**config.mk**
```make
export PLATFORM = asap7
export DESIGN_NAME = input_port_ctrl
export DESIGN_NICKNAME = d
export VERILOG_FILES = /design/src/rtl/noc_pkg.sv /design/src/rtl/ipc_fifo.sv /design/src/rtl/input_port_ctrl.sv
export SDC_FILE = /design/constraint.sdc
export NUM_CORES = 1
export LEC_CHECK = 0
export ABC_AREA = 0
export BUFFER_PORTS_ARGS = -buffer_cell BUFx2_ASAP7_75t_R
export CAP_MARGIN = 20
export CELL_PAD_IN_SITES_DETAIL_PLACEMENT = 0
export CELL_PAD_IN_SITES_GLOBAL_PLACEMENT = 1
export CORE_MARGIN = 1.5
export CORE_UTILIZATION = 47
export CORNER = WC
export CTS_CLUSTER_SIZE = 28
export DETAILED_ROUTE_END_ITERATION = 12
export PLACE_DENSITY = 0.94
export SLEW_MARGIN = 20
export SYNTH_ARGS = -nofsm -noshare
export SYNTH_HDL_FRONTEND = slang
export SYNTH_SLANG_ARGS = --single-unit
```
**constraint.sdc**
```tcl
# times in ps, capacitances in fF
create_clock -name clk -period 533 [get_ports clk]
set_input_delay 26.65 -clock clk [delete_from_list [all_inputs] [get_ports clk]]
set_output_delay 26.65 -clock clk [all_outputs]
set_load 2 [all_outputs]
```
**src/rtl/noc_pkg.sv**
```systemverilog
// Shared NoC definitions: flit layout, flit types and input-port controller states.
package noc_pkg;

    localparam int FLIT_W  = 34;
    localparam int TYPE_HI = 33;
    localparam int TYPE_LO = 32;
    localparam int YX_HI   = 7;
    localparam int YX_LO   = 0;

    typedef enum logic [1:0] {
        BODY      = 2'b00,
        HEAD      = 2'b01,
        TAIL      = 2'b10,
        HEAD_TAIL = 2'b11
    } flit_type_t;

    typedef enum logic [2:0] {
        IDLE,
        LOAD,
        REQ,
        XFER,
        REL
    } ipc_state_t;

endpackage

```
**src/rtl/ipc_fifo.sv**
```systemverilog
// Synchronous flit FIFO with asynchronous active-high reset; the head entry is
// visible combinationally so the controller can inspect it before popping.
module ipc_fifo #(
    parameter int WIDTH = 34,
    parameter int DEPTH = 4
) (
    input  logic             clk,
    input  logic             reset,
    input  logic             push_i,
    input  logic [WIDTH-1:0] data_i,
    input  logic             pop_i,
    output logic [WIDTH-1:0] head_o,
    output logic             full_o,
    output logic             empty_o
);

    localparam int ADDR = $clog2(DEPTH);
    localparam logic [ADDR:0] FULL_COUNT = (ADDR+1)'(DEPTH);

    logic [WIDTH-1:0] mem_q [DEPTH];
    logic [ADDR-1:0]  wrPtr_q, wrPtr_d;
    logic [ADDR-1:0]  rdPtr_q, rdPtr_d;
    logic [ADDR:0]    count_q, count_d;
    logic             doPush;
    logic             doPop;

    assign full_o  = (count_q == FULL_COUNT);
    assign empty_o = (count_q == '0);
    assign doPush  = push_i && !full_o;
    assign doPop   = pop_i && !empty_o;
    assign head_o  = mem_q[rdPtr_q];

    // DEPTH is a power of two, so the pointers wrap by natural overflow.
    always_comb begin
        wrPtr_d = wrPtr_q;
        rdPtr_d = rdPtr_q;
        count_d = count_q;
        if (doPush) wrPtr_d = wrPtr_q + 1'b1;
        if (doPop)  rdPtr_d = rdPtr_q + 1'b1;
        case ({doPush, doPop})
            2'b10:   count_d = count_q + 1'b1;
            2'b01:   count_d = count_q - 1'b1;
            default: count_d = count_q;
        endcase
    end

    always_ff @(posedge clk or posedge reset) begin
        if (reset) begin
            wrPtr_q <= '0;
            rdPtr_q <= '0;
            count_q <= '0;
        end else begin
            wrPtr_q <= wrPtr_d;
            rdPtr_q <= rdPtr_d;
            count_q <= count_d;
        end
    end

    always_ff @(posedge clk) begin
        if (doPush) mem_q[wrPtr_q] <= data_i;
    end

endmodule

```
**src/rtl/input_port_ctrl.sv**
```systemverilog
// Router input-port controller: buffers flits, requests the arbiter for each packet
// and streams it to the crossbar. Define IPC_DROP_CNT_EN to add the drop_cnt_o counter.
module input_port_ctrl #(
    parameter int FLIT_W = noc_pkg::FLIT_W,
    parameter int DEPTH  = 4
) (
    input  logic              clk,
    input  logic              reset,
    input  logic              in_valid_i,
    output logic              in_ready_o,
    input  logic [FLIT_W-1:0] in_flit_i,
    output logic [7:0]        yx_addr_header_o,
    output logic              nhr_write_o,
    input  logic              grant_i,
    output logic              out_valid_o,
    input  logic              out_ready_i,
    output logic [FLIT_W-1:0] out_flit_o,
    output logic              rr_change_order_o,
    output logic              busy_o
`ifdef IPC_DROP_CNT_EN
    ,
    output logic [7:0]        drop_cnt_o
`endif
);

    import noc_pkg::*;

    ipc_state_t        state_q;
    logic [7:0]        yxAddr_q;
    logic              nhrWrite_q;
    logic              rrChange_q;
    logic [FLIT_W-1:0] headFlit;
    logic              fifoFull;
    logic              fifoEmpty;
    logic              fifoPop;
    flit_type_t        headType;
    logic              headIsHeader;
    logic              headIsTail;
    logic              dropFlit;
    logic              outHandshake;

    ipc_fifo #(
        .WIDTH (FLIT_W),
        .DEPTH (DEPTH)
    ) u_fifo (
        .clk     (clk),
        .reset   (reset),
        .push_i  (in_valid_i),
        .data_i  (in_flit_i),
        .pop_i   (fifoPop),
        .head_o  (headFlit),
        .full_o  (fifoFull),
        .empty_o (fifoEmpty)
    );

    assign headType     = flit_type_t'(headFlit[TYPE_HI:TYPE_LO]);
    assign headIsHeader = (headType == HEAD) || (headType == HEAD_TAIL);
    assign headIsTail   = (headType == TAIL) || (headType == HEAD_TAIL);

    // A BODY/TAIL flit at the head while idle has no packet to belong to.
    assign dropFlit     = (state_q == IDLE) && !fifoEmpty && !headIsHeader;
    assign out_valid_o  = (state_q == XFER) && !fifoEmpty && grant_i;
    assign outHandshake = out_valid_o && out_ready_i;
    assign fifoPop      = outHandshake || dropFlit;

    assign in_ready_o        = !fifoFull;
    assign out_flit_o        = headFlit;
    assign yx_addr_header_o  = yxAddr_q;
    assign nhr_write_o       = nhrWrite_q;
    assign rr_change_order_o = rrChange_q;
    assign busy_o            = (state_q != IDLE);

    always_ff @(posedge clk or posedge reset) begin
        if (reset) begin
            state_q    <= IDLE;
            yxAddr_q   <= '0;
            nhrWrite_q <= 1'b0;
            rrChange_q <= 1'b0;
        end else begin
            nhrWrite_q <= 1'b0;
            rrChange_q <= 1'b0;
            case (state_q)
                IDLE: begin
                    if (!fifoEmpty && headIsHeader) begin
                        yxAddr_q   <= headFlit[YX_HI:YX_LO];
                        nhrWrite_q <= 1'b1;
                        state_q    <= LOAD;
                    end
                end
                LOAD: state_q <= REQ;
                REQ: begin
                    if (grant_i) state_q <= XFER;
                end
                XFER: begin
                    if (outHandshake && headIsTail) begin
                        rrChange_q <= 1'b1;
                        state_q    <= REL;
                    end
                end
                REL:     state_q <= IDLE;
                default: state_q <= IDLE;
            endcase
        end
    end

`ifdef IPC_DROP_CNT_EN
    logic [7:0] dropCnt_q;

    assign drop_cnt_o = dropCnt_q;

    always_ff @(posedge clk or posedge reset) begin
        if (reset) begin
            dropCnt_q <= '0;
        end else if (dropFlit && (dropCnt_q != 8'hFF)) begin
            dropCnt_q <= dropCnt_q + 8'd1;
        end
    end
`endif

endmodule

```
Yosys cells after proc, flatten, opt, wreduce, memory -nomap -nowiden
Memory sizes are Yosys's and may differ from the RTL's.
Index checks and enable logic that the tools add are counted.

cells by class
  $add $sub $neg = 4
  equal/unequal tests = 12
  muxes and demuxes = 11
  reductions and logical operators = 21

operators by type and width
  operator                                                            count
  3-bit case mux with 4 select lines                                  1
  1-bit logical AND                                                   9
  3-bit two-way mux                                                   3
  2-bit == test, second input constant                                3
  3-bit by 2-bit == test with 1-bit output, second input constant     2
  3-bit logical NOT                                                   2
  1-bit two-way mux                                                   6
  3-bit case mux with 2 select lines                                  1
  2-bit by 1-bit adder with 2-bit output, second input constant       2
  2-bit by 1-bit == test with 1-bit output, second input constant     2
  2-bit by 1-bit != test with 1-bit output, second input constant     2
  3-bit by 1-bit adder with 3-bit output, second input constant       1
  3-bit by 1-bit == test with 1-bit output, second input constant     1
  3-bit == test, second input constant                                1
  1-bit logical NOT                                                   3
  1-bit logical OR                                                    3
  3-bit AND reduction                                                 1
  3-bit nonzero test                                                  1
  3-bit by 1-bit subtractor with 3-bit output, second input constant  1
  2-bit != test, second input constant                                1
  2-bit AND reduction                                                 1
  2-bit nonzero test                                                  1

word-level totals
  register bits = 20
  memory bits (writable) = 136
  bits of input ports = 39
  memories = 1

memories
  memory        words  bits a word  read ports  clocked after Yosys merged registers in  write ports  RTL line        RTL
  u_fifo.mem_q  4      34           1           0                                        1            ipc_fifo.sv:20  logic [WIDTH-1:0] mem_q [DEPTH];

Depth between registers and ports, before layout
Gate-level depths: netlist (run 1).

  word-level depth = 9
  mapped depth = 10

Hierarchy
From an unflattened synthesis (run 1), not the netlist that was laid out.

unflattened totals
  cells, all modules = 820
  area total of the unflattened synthesis = 105.763 um^2

by module, submodules not included
  module           instances  cells each  area an instance (um^2)  sequential area each (um^2)
  ipc_fifo         1          753         95.805                   42.311
  input_port_ctrl  1          67          9.958                    4.928

Worst setup path before layout (run 1)
No wires, ideal clock.

  path kind = register to register
  start = register u_fifo.rdPtr_q[1]
  end = register state_q[0]
  library setup time = 32.4 ps
  data arrival time = 410.8 ps
  required time = 500.6 ps
  slack = 89.7 ps
  cell stages (with the launch flop) = 10
  path buffers = 3
  cell sequence = DFFASRHQNx1 > INVx2 > OA211x2 > AO21x1 > BUFx2 > AND3x1 > BUFx6f > OAI21x1 > OA211x2 > BUFx6f

on the way
  longest elaborated chain between the ends = 6

ends and longest elaborated chain
  what                                                RTL line                                      RTL
  start: declaration                                  ipc_fifo.sv:22                                logic [ADDR-1:0] rdPtr_q, rdPtr_d;
  start signal: assignment                            ipc_fifo.sv:54                                rdPtr_q <= rdPtr_d;
  memory read 4 x 34 bit (*)                          -
  named net out_flit_o[33]                            input_port_ctrl.sv:17                         output logic [FLIT_W-1:0] out_flit_o,
  2-bit == test, or another cell as far along         input_port_ctrl.sv:58                         assign headIsTail = (headType == TAIL) || (headType == HEAD_TAIL);
  1-bit logical OR (on tied branches)                 input_port_ctrl.sv:58, input_port_ctrl.sv:57
  1-bit logical AND (on tied branches)                input_port_ctrl.sv:95, input_port_ctrl.sv:84
  2-bit by 1-bit != test with 1-bit output (no line)  -
  3-bit AND reduction (no line) (*)                   -
  end signal: assignment                              input_port_ctrl.sv:97                         state_q <= REL;
  end signal: assignment                              input_port_ctrl.sv:100                        REL: state_q <= IDLE;
  end signal: assignment                              input_port_ctrl.sv:101                        default: state_q <= IDLE;
  end: declaration                                    input_port_ctrl.sv:28                         ipc_state_t state_q;

The timed path passes the listed nets; every way through them passes the cells marked *.
A chain may end at the register's enable or synchronous reset.

Worst setup path in the final report (run 1)
  start = register u_fifo.rdPtr_q[0]
  end = output port out_flit_o[16]

on the way
  longest elaborated chain between the ends = 1

ends and longest elaborated chain
  what                    RTL line
  memory read 4 x 34 bit  -
  end: declaration        input_port_ctrl.sv:17

Every way passes these cells.

==> results_dict.tcl, run 1 <==
set metrics [dict create \
    dp.cells 974 \
    hold_path.class "input pin to flop" \
    ys_seq_elements 156 \
    rows 54 \
    endpoint "out_flit_o[16]" \
    synth.most_common_cell "AO21x1" \
    worstPathMaxFanout 64 \
    cp-end-kind "primary output" \
    reg2reg_slack_ps 26 \
    netSwitchingPower_uw 582.1 \
    die_h_um 17.81 \
    grt_max_degree 69 \
    floorplan.initialDensity_pct 47.78 \
    synthAdderAreaFrac_pct 0 \
    cp_cell_sequence "BUFx3 -> BUFx12f -> NAND2x1 -> OA211x2 -> AO21x1 -> BUFx2" \
    p_int_uw 1155 \
    drt_first_pass_iters 4 \
    wire_per_inst_um 1.616 \
    synth_top_area_share_pct 38.48 \
    yosys.area.top_type "DFFHQNx1" \
    fill_cells 1119 \
    setup_viol 0 \
    final_layout_size_suffix_gt1_share_pct 33.59 \
    stdcell_count 1156 \
    ys_dominant_reg_cell "DFFHQNx1" \
    final_nets 1074 \
    synth-compound-area-share_pct 23.23 \
    period_share_pct 98.28 \
    synth_comb_area_leader "compound AO/OA/AOI/OAI gates" \
    hold_start "out_ready_i" \
    core_area_sq_um 215.7 \
    ys_top_cells_by_area "DFFHQNx1 (38%), AO21x1 (17%), NOR2x1 (14%)" \
    die_x_um 17.81 \
    tns_ps 0 \
    routabilityCongestion 0.5482 \
    ir_drop_mv 4.761 \
    cts_tree "built" \
    dieArea_sq_um 317.1 \
    drt_iter0_drc 158 \
    total_power_uw 1738 \
    clockBufferDepth 2 \
    swShare_pct 33.49 \
    clk_pin_slew_ps 24 \
    max_freq_ghz 1.909 \
    cts.sinks 156 \
    cp.arrival_ps 497 \
    r2r_start "u_fifo.count_q[1]" \
    async_reset_ff_share_pct 12.82 \
    reg2regPathDepth 8 \
    setup_ws_ps 9.167 \
    areaGrowthSynthToFinish_pct 23.65 \
    final-hold-violation-count 0 \
    synth-simple-area-share_pct 20.64 \
    path_class "flop to primary output" \
    p_clk_share_pct 17.5 \
    status "completed" \
    drtAntennaViolNets 0 \
    grt_pass1_vias 6964 \
    cts-htree-levels 4 \
    io_pins 86 \
    fin_worst_skew_ps 7.670 \
    postLayoutCoreUtil_pct 59.08 \
    power.share.combinational_pct 46.4 \
    slew_headroom_pct 41.18 \
    grt-ovfl-total 0 \
    start_kind "flop" \
    rsz0062_at_grt "false" \
    power_leakage_uw 1.406 \
    grt_pass1_wl_um 3143 \
    cts-root-buf "BUFx4" \
    period_minus_slack_ps 523.8 \
    port_buffers 85 \
    synth.avg_cell_area_sq_um 0.1284 \
    cpPeakStageDelay_ps 103 \
    clock_latency_ps 124 \
    seq_power_share_pct 36.2 \
    hpwl_um 1181 \
    synthXorXnorAreaFrac_pct 1.089 \
    tightest_slew_ps 188.2 \
    ys_types 30 \
    syn_area_sq_um 103.1 \
    cts_inserted_buffers 17 \
    drc 0 \
    postSynthCellCount 803 \
    vias_per_cell 6.215 \
    grt_usage_pct 7.364 \
    num_vias 7184 \
    drv.max_cap_violation_count 0 \
    ys_top_cells_by_count "AO21x1 (203), NOR2x1 (168), DFFHQNx1 (136), INVx1 (87), BUFx2 (37)" \
    critPathLaunch "u_fifo.rdPtr_q[0]" \
    n_antenna_cell 0 \
    cellPowerDensity_mw_per_mm2 13640 \
    required_ps 506 \
    yosysWarnings 1 \
    cpMaxStageDelayCell "DFFASRHQNx1" \
    place_ws_ps 79.85 \
    ys_seq_area_share_pct 45.83 \
    drv_slew 0 \
    r2r_end "u_fifo.mem_q[2][6]" \
    wl_um 1868 \
]
worst min path at each step:
| stage | to | slack, ps | cells after the start |
|---|---|---|---|
| floorplan | rr_change_order_o | 27 | 1 |
| detailed placement | yx_addr_header_o[2] | 54 | 2 |
| global placement | rr_change_order_o | 59 | 2 |
| finish | rr_change_order_o | 8 | 5 |
| CTS | rr_change_order_o | 2 | 5 |
| global route | rr_change_order_o | 2 | 5 |
kinds of logic (layout without fill, tap and decap cells):
kind of cell | Yosys count | count (layout)
AOI/OAI and AO/OA | 256 | 256
and+or+nand+nor | 237 | 237
DFF | 156 | 156
buffers and inverters | 146 | 372
xor gates and xnor gates | 7 | 7
other | 1 | 20
state kept, by name (all words and copies together), names as in the netlist:
signal / cells
u_fifo.count_q: 3
u_fifo.wrPtr_q: 2
u_fifo.mem_q: 136
state_q: 3
yx_addr_header_o: 8
rr_change_order_o: 1
u_fifo.rdPtr_q: 2
nhr_write_o: 1
area by class of cell:
cell class	instances	area (sq um)	area share (%)
Tie cell	20	0.8748	0.6864
Inverter	89	3.922	3.077
Multi-Input combinational cell	500	46.39	36.40
Timing Repair Buffer	251	19.20	15.07
Clock buffer	26	6.065	4.759
Clock inverter	6	0.5978	0.4691
Tap cell	108	3.149	2.471
Sequential cell	156	47.24	37.07
routing by layer:
layer / vias to the layer above / track usage [%] / wire length [um]
M1: 3041 / - / -
M2: 3809 / 16.78 / 760
M3: 286 / 14.64 / 897
M4: 48 / 2.631 / 164
M5: 0 / 1.883 / 46
M6: 0 / 0 / 0
M7: - / 0 / 0
metrics by stage:
step | cell area, sq um | hold slack, ps
after floorplan | 103.9 | 27.27
after global placement | 109.2 | 58.82
after detailed placement | 109.5 | 54.21
after CTS | 127.1 | 1.938
after global routing | 127.4 | 1.995
final | 127.4 | 7.844
power by group through the flow:
stage	logic [uW]	clock network (uW)	registers, uW
2_1_floorplan	650	0	629
3_3_place_gp	740	0	638
6_report	806	304	629
3_5_place_dp	748	0	639
4_1_cts	804	306	629
5_1_grt	853	316	637
worst max-delay path: cells and delay by family (launching register included):
| family | cells | cell delay, ps |
|---|---|---|
| compound gates | 2 | 73 |
| flops | 1 | 103 |
| simple gates | 1 | 41 |
| buf+inv | 3 | 117 |
layout by cell type, fill, tap and decap left out, types with 2 or more instances in the layout:
| master | Yosys | layout |
|---|---|---|
| BUFx2 | 37 | 238 |
| AO21x1 | 203 | 203 |
| NOR2x1 | 168 | 168 |
| DFFHQNx1 | 136 | 136 |
| INVx1 | 87 | 87 |
| OA211x2 | 36 | 36 |
| NAND2x1 | 36 | 35 |
| DFFASRHQNx1 | 20 | 20 |
| TIEHIx1 | 1 | 20 |
| BUFx10 | 0 | 17 |
| OA21x2 | 11 | 11 |
| OR3x1 | 10 | 10 |
| AND3x1 | 9 | 9 |
| XNOR2x2 | 5 | 5 |
| BUFx24 | 0 | 5 |
| BUFx6f | 11 | 5 |
| BUFx3 | 4 | 5 |
| OAI21x1 | 4 | 4 |
| NAND2x2 | 2 | 3 |
| OR2x2 | 3 | 3 |
| AND2x2 | 3 | 3 |
| BUFx4f | 3 | 3 |
| INVx6 | 0 | 3 |
| INVx2 | 2 | 2 |
| OR5x1 | 2 | 2 |
| XOR2x2 | 2 | 2 |
| INVx3 | 0 | 2 |
| BUFx12f | 2 | 2 |
timing repair:
item / in CTS / in global routing
hold buffers: 147 / 0
resized for setup: 3 / 8
endpoints found under the setup margin: 32 / 31
endpoints found under the hold margin: 164 / 0
setup buffers: 3 / 0
(Power assumes the default switching activity.)
==> run 2: changes to the inputs <==
--- a/config.mk
+++ b/config.mk
@@ -5,7 +5,7 @@
 export SDC_FILE = /design/constraint.sdc
 export NUM_CORES = 1
 export LEC_CHECK = 0
-export ABC_AREA = 0
+export ABC_AREA = 1
 export BUFFER_PORTS_ARGS = -buffer_cell BUFx2_ASAP7_75t_R
 export CAP_MARGIN = 20
 export CELL_PAD_IN_SITES_DETAIL_PLACEMENT = 0
@@ -15,7 +15,7 @@
 export CORNER = WC
 export CTS_CLUSTER_SIZE = 28
 export DETAILED_ROUTE_END_ITERATION = 12
-export PLACE_DENSITY = 0.94
+export PLACE_DENSITY = 0.93
 export SLEW_MARGIN = 20
 export SYNTH_ARGS = -nofsm -noshare
 export SYNTH_HDL_FRONTEND = slang
==> run 2 against run 1 <==
  * Combinational power up 3.8%
  * Clock power down 9.5%
  * Sequential power down 2%
  * Clock skew up 2.4 ps
  * Critical path type is now flop to flop
  * Flip-flop and latch count unchanged
  * Sequential share of layout area up 0.27 points
  * Worst setup slack better by 11 ps
  * Via count down 0.31%
  * Die area down 0.19%
  * Utilization down 0.22 points
  * First-iteration DRC count down 18%
==> results_dict.tcl, run 2 <==
set metrics [dict create \
    die_h_um 17.79 \
    synth.most_common_cell "AO21x1" \
    wl_um 1946 \
    drc 0 \
    core_area_sq_um 214.9 \
    dieArea_sq_um 316.5 \
    async_reset_ff_share_pct 12.82 \
    ys_seq_elements 156 \
    clock_latency_ps 126 \
    syn_area_sq_um 102.8 \
    yosysWarnings 1 \
    layout_common_cells "BUFx2 (239), AO21x1 (199), DFFHQNx1 (136), NOR2x1 (119), NAND2x1 (75)" \
    io_pins 86 \
    grt_usage_pct 7.657 \
    final_nets 1033 \
    wl_m2_um 769 \
    final_layout_size_suffix_gt1_share_pct 39.23 \
    cellPowerDensity_mw_per_mm2 13660 \
    postLayoutCoreUtil_pct 58.86 \
    swShare_pct 34.03 \
    ys_top_cells_by_area "DFFHQNx1 (39%), AO21x1 (17%), NOR2x1 (10%)" \
    drv_slew 0 \
    final-hold-violation-count 0 \
    cp-end-kind "flop" \
    port_buffers 85 \
    cts-root-buf "BUFx4" \
    drv.max_cap_violation_count 0 \
    power_leakage_uw 1.405 \
    ir_drop_mv 4.098 \
    postSynthCellCount 752 \
    period_minus_slack_ps 512.9 \
    final_common_cell "BUFx2" \
    setup_viol 0 \
    cts.sinks 156 \
    period_share_pct 96.23 \
    drtAntennaViolNets 0 \
    start_kind "flop" \
    path_class "flop to flop" \
    yosys.area.top_type "DFFHQNx1" \
    status "completed" \
    p_clk_share_pct 15.9 \
    required_ps 649 \
    wire_per_inst_um 1.745 \
    seq_power_share_pct 35.6 \
    m4WireLength_um 163 \
    die_x_um 17.79 \
    netSwitchingPower_uw 588.3 \
    cts_tree "built" \
    n_antenna_cell 0 \
    tns_ps 0 \
    drt_first_pass_iters 4 \
    floorplan.initialDensity_pct 47.84 \
    grt-ovfl-total 0 \
    m3_wirelength_um 952 \
    largest_register "u_fifo.mem_q" \
    largest_register_ff_count 136 \
    num_vias 7162 \
    slew_headroom_pct 56.66 \
    synth.avg_cell_area_sq_um 0.1367 \
    routabilityCongestion 0.5387 \
    cts-htree-levels 4 \
    clockBufferDepth 2 \
    hold_path.class "input pin to flop" \
    rows 54 \
    areaGrowthSynthToFinish_pct 23.03 \
    cts_inserted_buffers 17 \
    max_freq_ghz 1.950 \
    power.share.combinational_pct 48.4 \
    ys_seq_area_share_pct 45.94 \
    clk_pin_slew_ps 23 \
    grt_pass1_vias 6852 \
    rsz0062_at_grt "true" \
    ys_types 32 \
    cp.arrival_ps 629 \
    fin_worst_skew_ps 10.09 \
    drt_iter0_drc 129 \
    synth_top_area_share_pct 38.57 \
    ys_top_cells_by_count "AO21x1 (199), DFFHQNx1 (136), NOR2x1 (119), NAND2x1 (75), AO21x2 (45)" \
    grt_pass1_wl_um 3250 \
    tightest_slew_ps 138.7 \
    p_int_uw 1139 \
    grt_max_degree 66 \
    worstPathMaxFanout 28 \
    hpwl_um 1251 \
    ys_dominant_reg_cell "DFFHQNx1" \
    vias_per_cell 6.423 \
]
-- run 2: cell count changes after synthesis, moves of 9 or more --
cell,before,now
AO21x2,0,45
NOR2x1,168,119
OA21x2,11,34
OA211x2,36,0
BUFx2,37,25
OR3x1,10,1
INVx1,87,22
NAND2x1,36,75
-- run 2: layout make-up --
type	count	area, sq um
Clock buffer	26	5.482
Tie cell	20	0.8748
Clock inverter	6	0.4666
Sequential cell	156	47.24
Multi-Input combinational cell	518	48.55
Timing Repair Buffer	256	19.57
Fill cell	1061	88.43
Inverter	25	1.181
Tap cell	108	3.149
-- run 2: metrics by stage --
| stage | setup WS [ps] | power [uW] | cells | area (sq um) | hold slack (ps) |
|---|---|---|---|---|---|
| final | 20.08 | 1729 | 1115 | 126.5 | 5.913 |
| after global routing | 0.4879 | 1797 | 1115 | 126.5 | 1.480 |
| after detailed placement | 52.78 | 1409 | 936 | 109.7 | 50.60 |
| after global placement | 60.38 | 1403 | 934 | 109.5 | 72.53 |
| after floorplan | 96.15 | 1292 | 771 | 103.7 | 39.37 |
| after CTS | 3.465 | 1735 | 1113 | 126.3 | 0.3738 |
-- run 2: power groups by stage --
stage	registers, uW	logic (uW)	clock network [uW]
final	616	837	275
after global routing	625	886	287
after CTS	616	841	278
after detailed placement	627	783	0
after global placement	626	777	0
after floorplan	614	679	0
-- run 2: repair_timing --
action / 4_1_cts / 5_1_grt
hold endpoints to repair: 166 / 1
gates resized for setup: 3 / 3
setup endpoints to repair: 33 / 19
setup buffers: 2 / 1
hold buffers: 143 / 1
gates cloned: 0 / 0
pin swaps: 0 / 0
-- run 2: critical path, cell delays in order (launching register included) --
cell	delay (ps)
DFFASRHQNx1	126
NAND2x2	48
INVx3	23
NAND2x2	24
AND2x4	45
NAND2x2	24
NOR2x2	46
BUFx6f	63
NOR2x1	27
AO21x1	35
BUFx2	28
-- run 2: final timing paths --
check	startpoint	endpoint	slack (ps)	cells after the start
worst max-delay path	u_fifo.count_q[0]	u_fifo.mem_q[2][12]	20	10
worst min-delay path	grant_i	state_q[2]	6	5
worst max register to register	u_fifo.count_q[0]	u_fifo.mem_q[2][12]	20	10
worst min register to register	u_fifo.mem_q[3][25]	u_fifo.mem_q[3][25]	96	2
max in group asynchronous	reset	state_q[0]	469	6
min in group asynchronous	reset	u_fifo.count_q[1]	28	6
-- run 2: layer usage --
metal  vias to the layer above  track usage [%]  part of all wire, %
M7                           -                0                    0
M6                           0                0                    0
M5                           0            2.360                  3.1
M4                          58            2.095                  8.4
M3                         327            15.33                   49
M2                        3821            17.57                   40
M1                        2956                -                    -
-- run 2: cells by family (layout without fill, tap and decap cells) --
group | count (synthesis) | count (layout) | synth area share, %
and+or+nand+nor | 221 | 221 | 19.98
buffers and inverters | 77 | 313 | 6.806
xor gates and xnor gates | 6 | 6 | 0.9358
AOI/OAI and AO/OA | 291 | 291 | 26.30
other | 1 | 20 | 0.04254
DFF | 156 | 156 | 45.94
==> run 3: changes to the inputs <==
--- a/config.mk
+++ b/config.mk
@@ -10,7 +10,7 @@
 export CAP_MARGIN = 20
 export CELL_PAD_IN_SITES_DETAIL_PLACEMENT = 0
 export CELL_PAD_IN_SITES_GLOBAL_PLACEMENT = 1
-export CORE_MARGIN = 1.5
+export CORE_ASPECT_RATIO = 0.5
 export CORE_UTILIZATION = 47
 export CORNER = WC
 export CTS_CLUSTER_SIZE = 28
==> constraint.sdc (replaced) <==
# times in ps, capacitances in fF
create_clock -name clk -period 533 [get_ports clk]
set_input_delay 79.95 -clock clk [delete_from_list [all_inputs] [get_ports clk]]
set_output_delay 79.95 -clock clk [all_outputs]
set_load 2 [all_outputs]
==> run 3 against run 2 <==
  * Clock power down 3%
  * First-iteration DRC count up 19%
  * Utilization down 2.3 points
  * Flip-flop and latch count unchanged
  * Count of clock-buffer cells in the layout down 1
  * Total power up 2.4%
  * Die area down 9.8%
  * Routed wire length up 2.3%
  * Combinational power up 6.3%
  * Critical path type is now flop to primary output
  * Largest power group unchanged
==> results_dict.tcl, run 3 (synthesis results as in run 2) <==
set metrics [dict create \
    fin_worst_skew_ps 7.976 \
    final_nets 934 \
    period_share_pct 99.78 \
    floorplan.initialDensity_pct 48.08 \
    stdcell_count 982 \
    cts.sinks 156 \
    die_h_um 12.46 \
    period_minus_slack_ps 531.8 \
    largest_register_ff_count 136 \
    status "completed" \
    drv_slew 0 \
    drc 0 \
    wl_m2_um 854 \
    cp-end-kind "primary output" \
    n_antenna_cell 0 \
    setup_ws_ps 1.174 \
    cts_tree "built" \
    max_freq_ghz 1.880 \
    core_area_sq_um 213.9 \
    drt_iter0_drc 153 \
    dieArea_sq_um 285.5 \
    wl_um 1990 \
    hold_ws_ps 15.90 \
    grt_usage_pct 8.151 \
    port_buffers 85 \
    grt_max_degree 53 \
    power_leakage_uw 1.361 \
    wire_per_inst_um 2.026 \
    setup_viol 0 \
    slew_headroom_pct 54.39 \
    place_ws_ps 55.71 \
    fill_cells 1068 \
    m4WireLength_um 183 \
    clockBufferDepth 2 \
    die_x_um 22.92 \
    cpLargestDelayFamily "buffers and inverters" \
    rsz0062_at_grt "true" \
    rows 38 \
    ir_drop_mv 4.758 \
    drt_first_pass_iters 3 \
    required_ps 453 \
    cellPowerDensity_mw_per_mm2 14640 \
    critPathBufInv 4 \
    cp_common_cell "AO21x1" \
    m3_wirelength_um 890 \
    cp_cell_sequence "BUFx6f -> INVx8 -> BUFx2 -> AO21x1 -> AO21x1 -> NAND2x1 -> BUFx3" \
    areaGrowthSynthToFinish_pct 17.60 \
    largest_register "u_fifo.mem_q" \
    cp.arrival_ps 452 \
    cts_inserted_buffers 17 \
    vias_per_cell 7.069 \
    io_pins 86 \
    num_vias 6942 \
    dp.cells 895 \
    grt_pass1_vias 6328 \
    grt-ovfl-total 0 \
    final_common_cell "AO21x1" \
    postLayoutCoreUtil_pct 56.54 \
    grt_pass1_wl_um 3011 \
    path_class "flop to primary output" \
    clock_latency_ps 124 \
    worstPathMaxFanout 7 \
    clk_pin_slew_ps 24 \
    hpwl_um 1178 \
    drv.max_cap_violation_count 0 \
    start_kind "flop" \
    cts-root-buf "BUFx4" \
    cpMaxStageDelayCell "DFFASRHQNx1" \
    cts-htree-levels 4 \
    hold_path.class "input pin to async pin" \
    final_layout_size_suffix_gt1_share_pct 32.56 \
    tns_ps 0 \
    tightest_slew_ps 146.0 \
    layout_common_cells "AO21x1 (199), DFFHQNx1 (136), NOR2x1 (119), BUFx2 (97), NAND2x1 (75)" \
    drtAntennaViolNets 0 \
    routabilityCongestion 0.5297 \
    cpPeakStageDelay_ps 90 \
    final-hold-violation-count 0 \
]
[run 3: worst min-delay path, delay by kind of cell]
kind                   cells  cell delay (ps)
buffers and inverters      3              107
[run 3: repair_timing]
action                                 in CTS  in global routing
setup buffers                               9                  3
resized for setup                          30                 54
setup endpoints to repair                  34                 34
pin swaps                                   4                 11
gates cloned                                3                  7
hold buffers                               35                  0
endpoints found under the hold margin     151                  0
[run 3: stage by stage]
step	instance area, sq um	power (uW)
after floorplan	103.7	1292
after CTS	118.4	1715
after detailed placement	108.1	1409
after global routing	120.9	1832
after global placement	108.0	1401
final	120.9	1770
[run 3: power breakdown]
group / total [uW] / internal, uW / switching, uW
Clock: 266 / 162 / 104
Combinational: 890 / 480 / 410
Sequential: 614 / 521 / 93.2
[run 3: path summary, 6_finish.rpt]
check	slack [ps]	depth (start not counted)	start	end
worst max-delay path	1	7	u_fifo.rdPtr_q[1]	out_flit_o[33]
worst min-delay path	16	3	reset	yx_addr_header_o[0]
worst max register to register	39	9	u_fifo.count_q[0]	u_fifo.mem_q[2][25]
worst min register to register	96	2	u_fifo.mem_q[3][27]	u_fifo.mem_q[3][27]
max in group asynchronous	472	3	reset	u_fifo.rdPtr_q[1]
min in group clk	21	3	in_flit_i[16]	u_fifo.mem_q[1][16]
[run 3: final cells by class]
class	count	area (sq um)	share of cell area, %
Tie cell	20	0.8748	0.7234
Inverter	25	1.312	1.085
Sequential cell	156	47.24	39.06
Clock inverter	5	0.6707	0.5546
Multi-Input combinational cell	518	48.55	40.15
Tap cell	76	2.216	1.833
Clock buffer	25	5.161	4.268
Timing Repair Buffer	155	14.76	12.20
Timing Repair inverter	2	0.1458	0.1206
[run 3: routing by layer]
layer | global-route usage [%] | part of all wire [%] | vias up
M7 | 0 | 0 | -
M4 | 2.647 | 9.2 | 65
M3 | 15.52 | 45 | 375
M6 | 0 | 0 | 0
M5 | 2.208 | 3.1 | 0
M2 | 19.46 | 43 | 3746
M1 | - | - | 2756
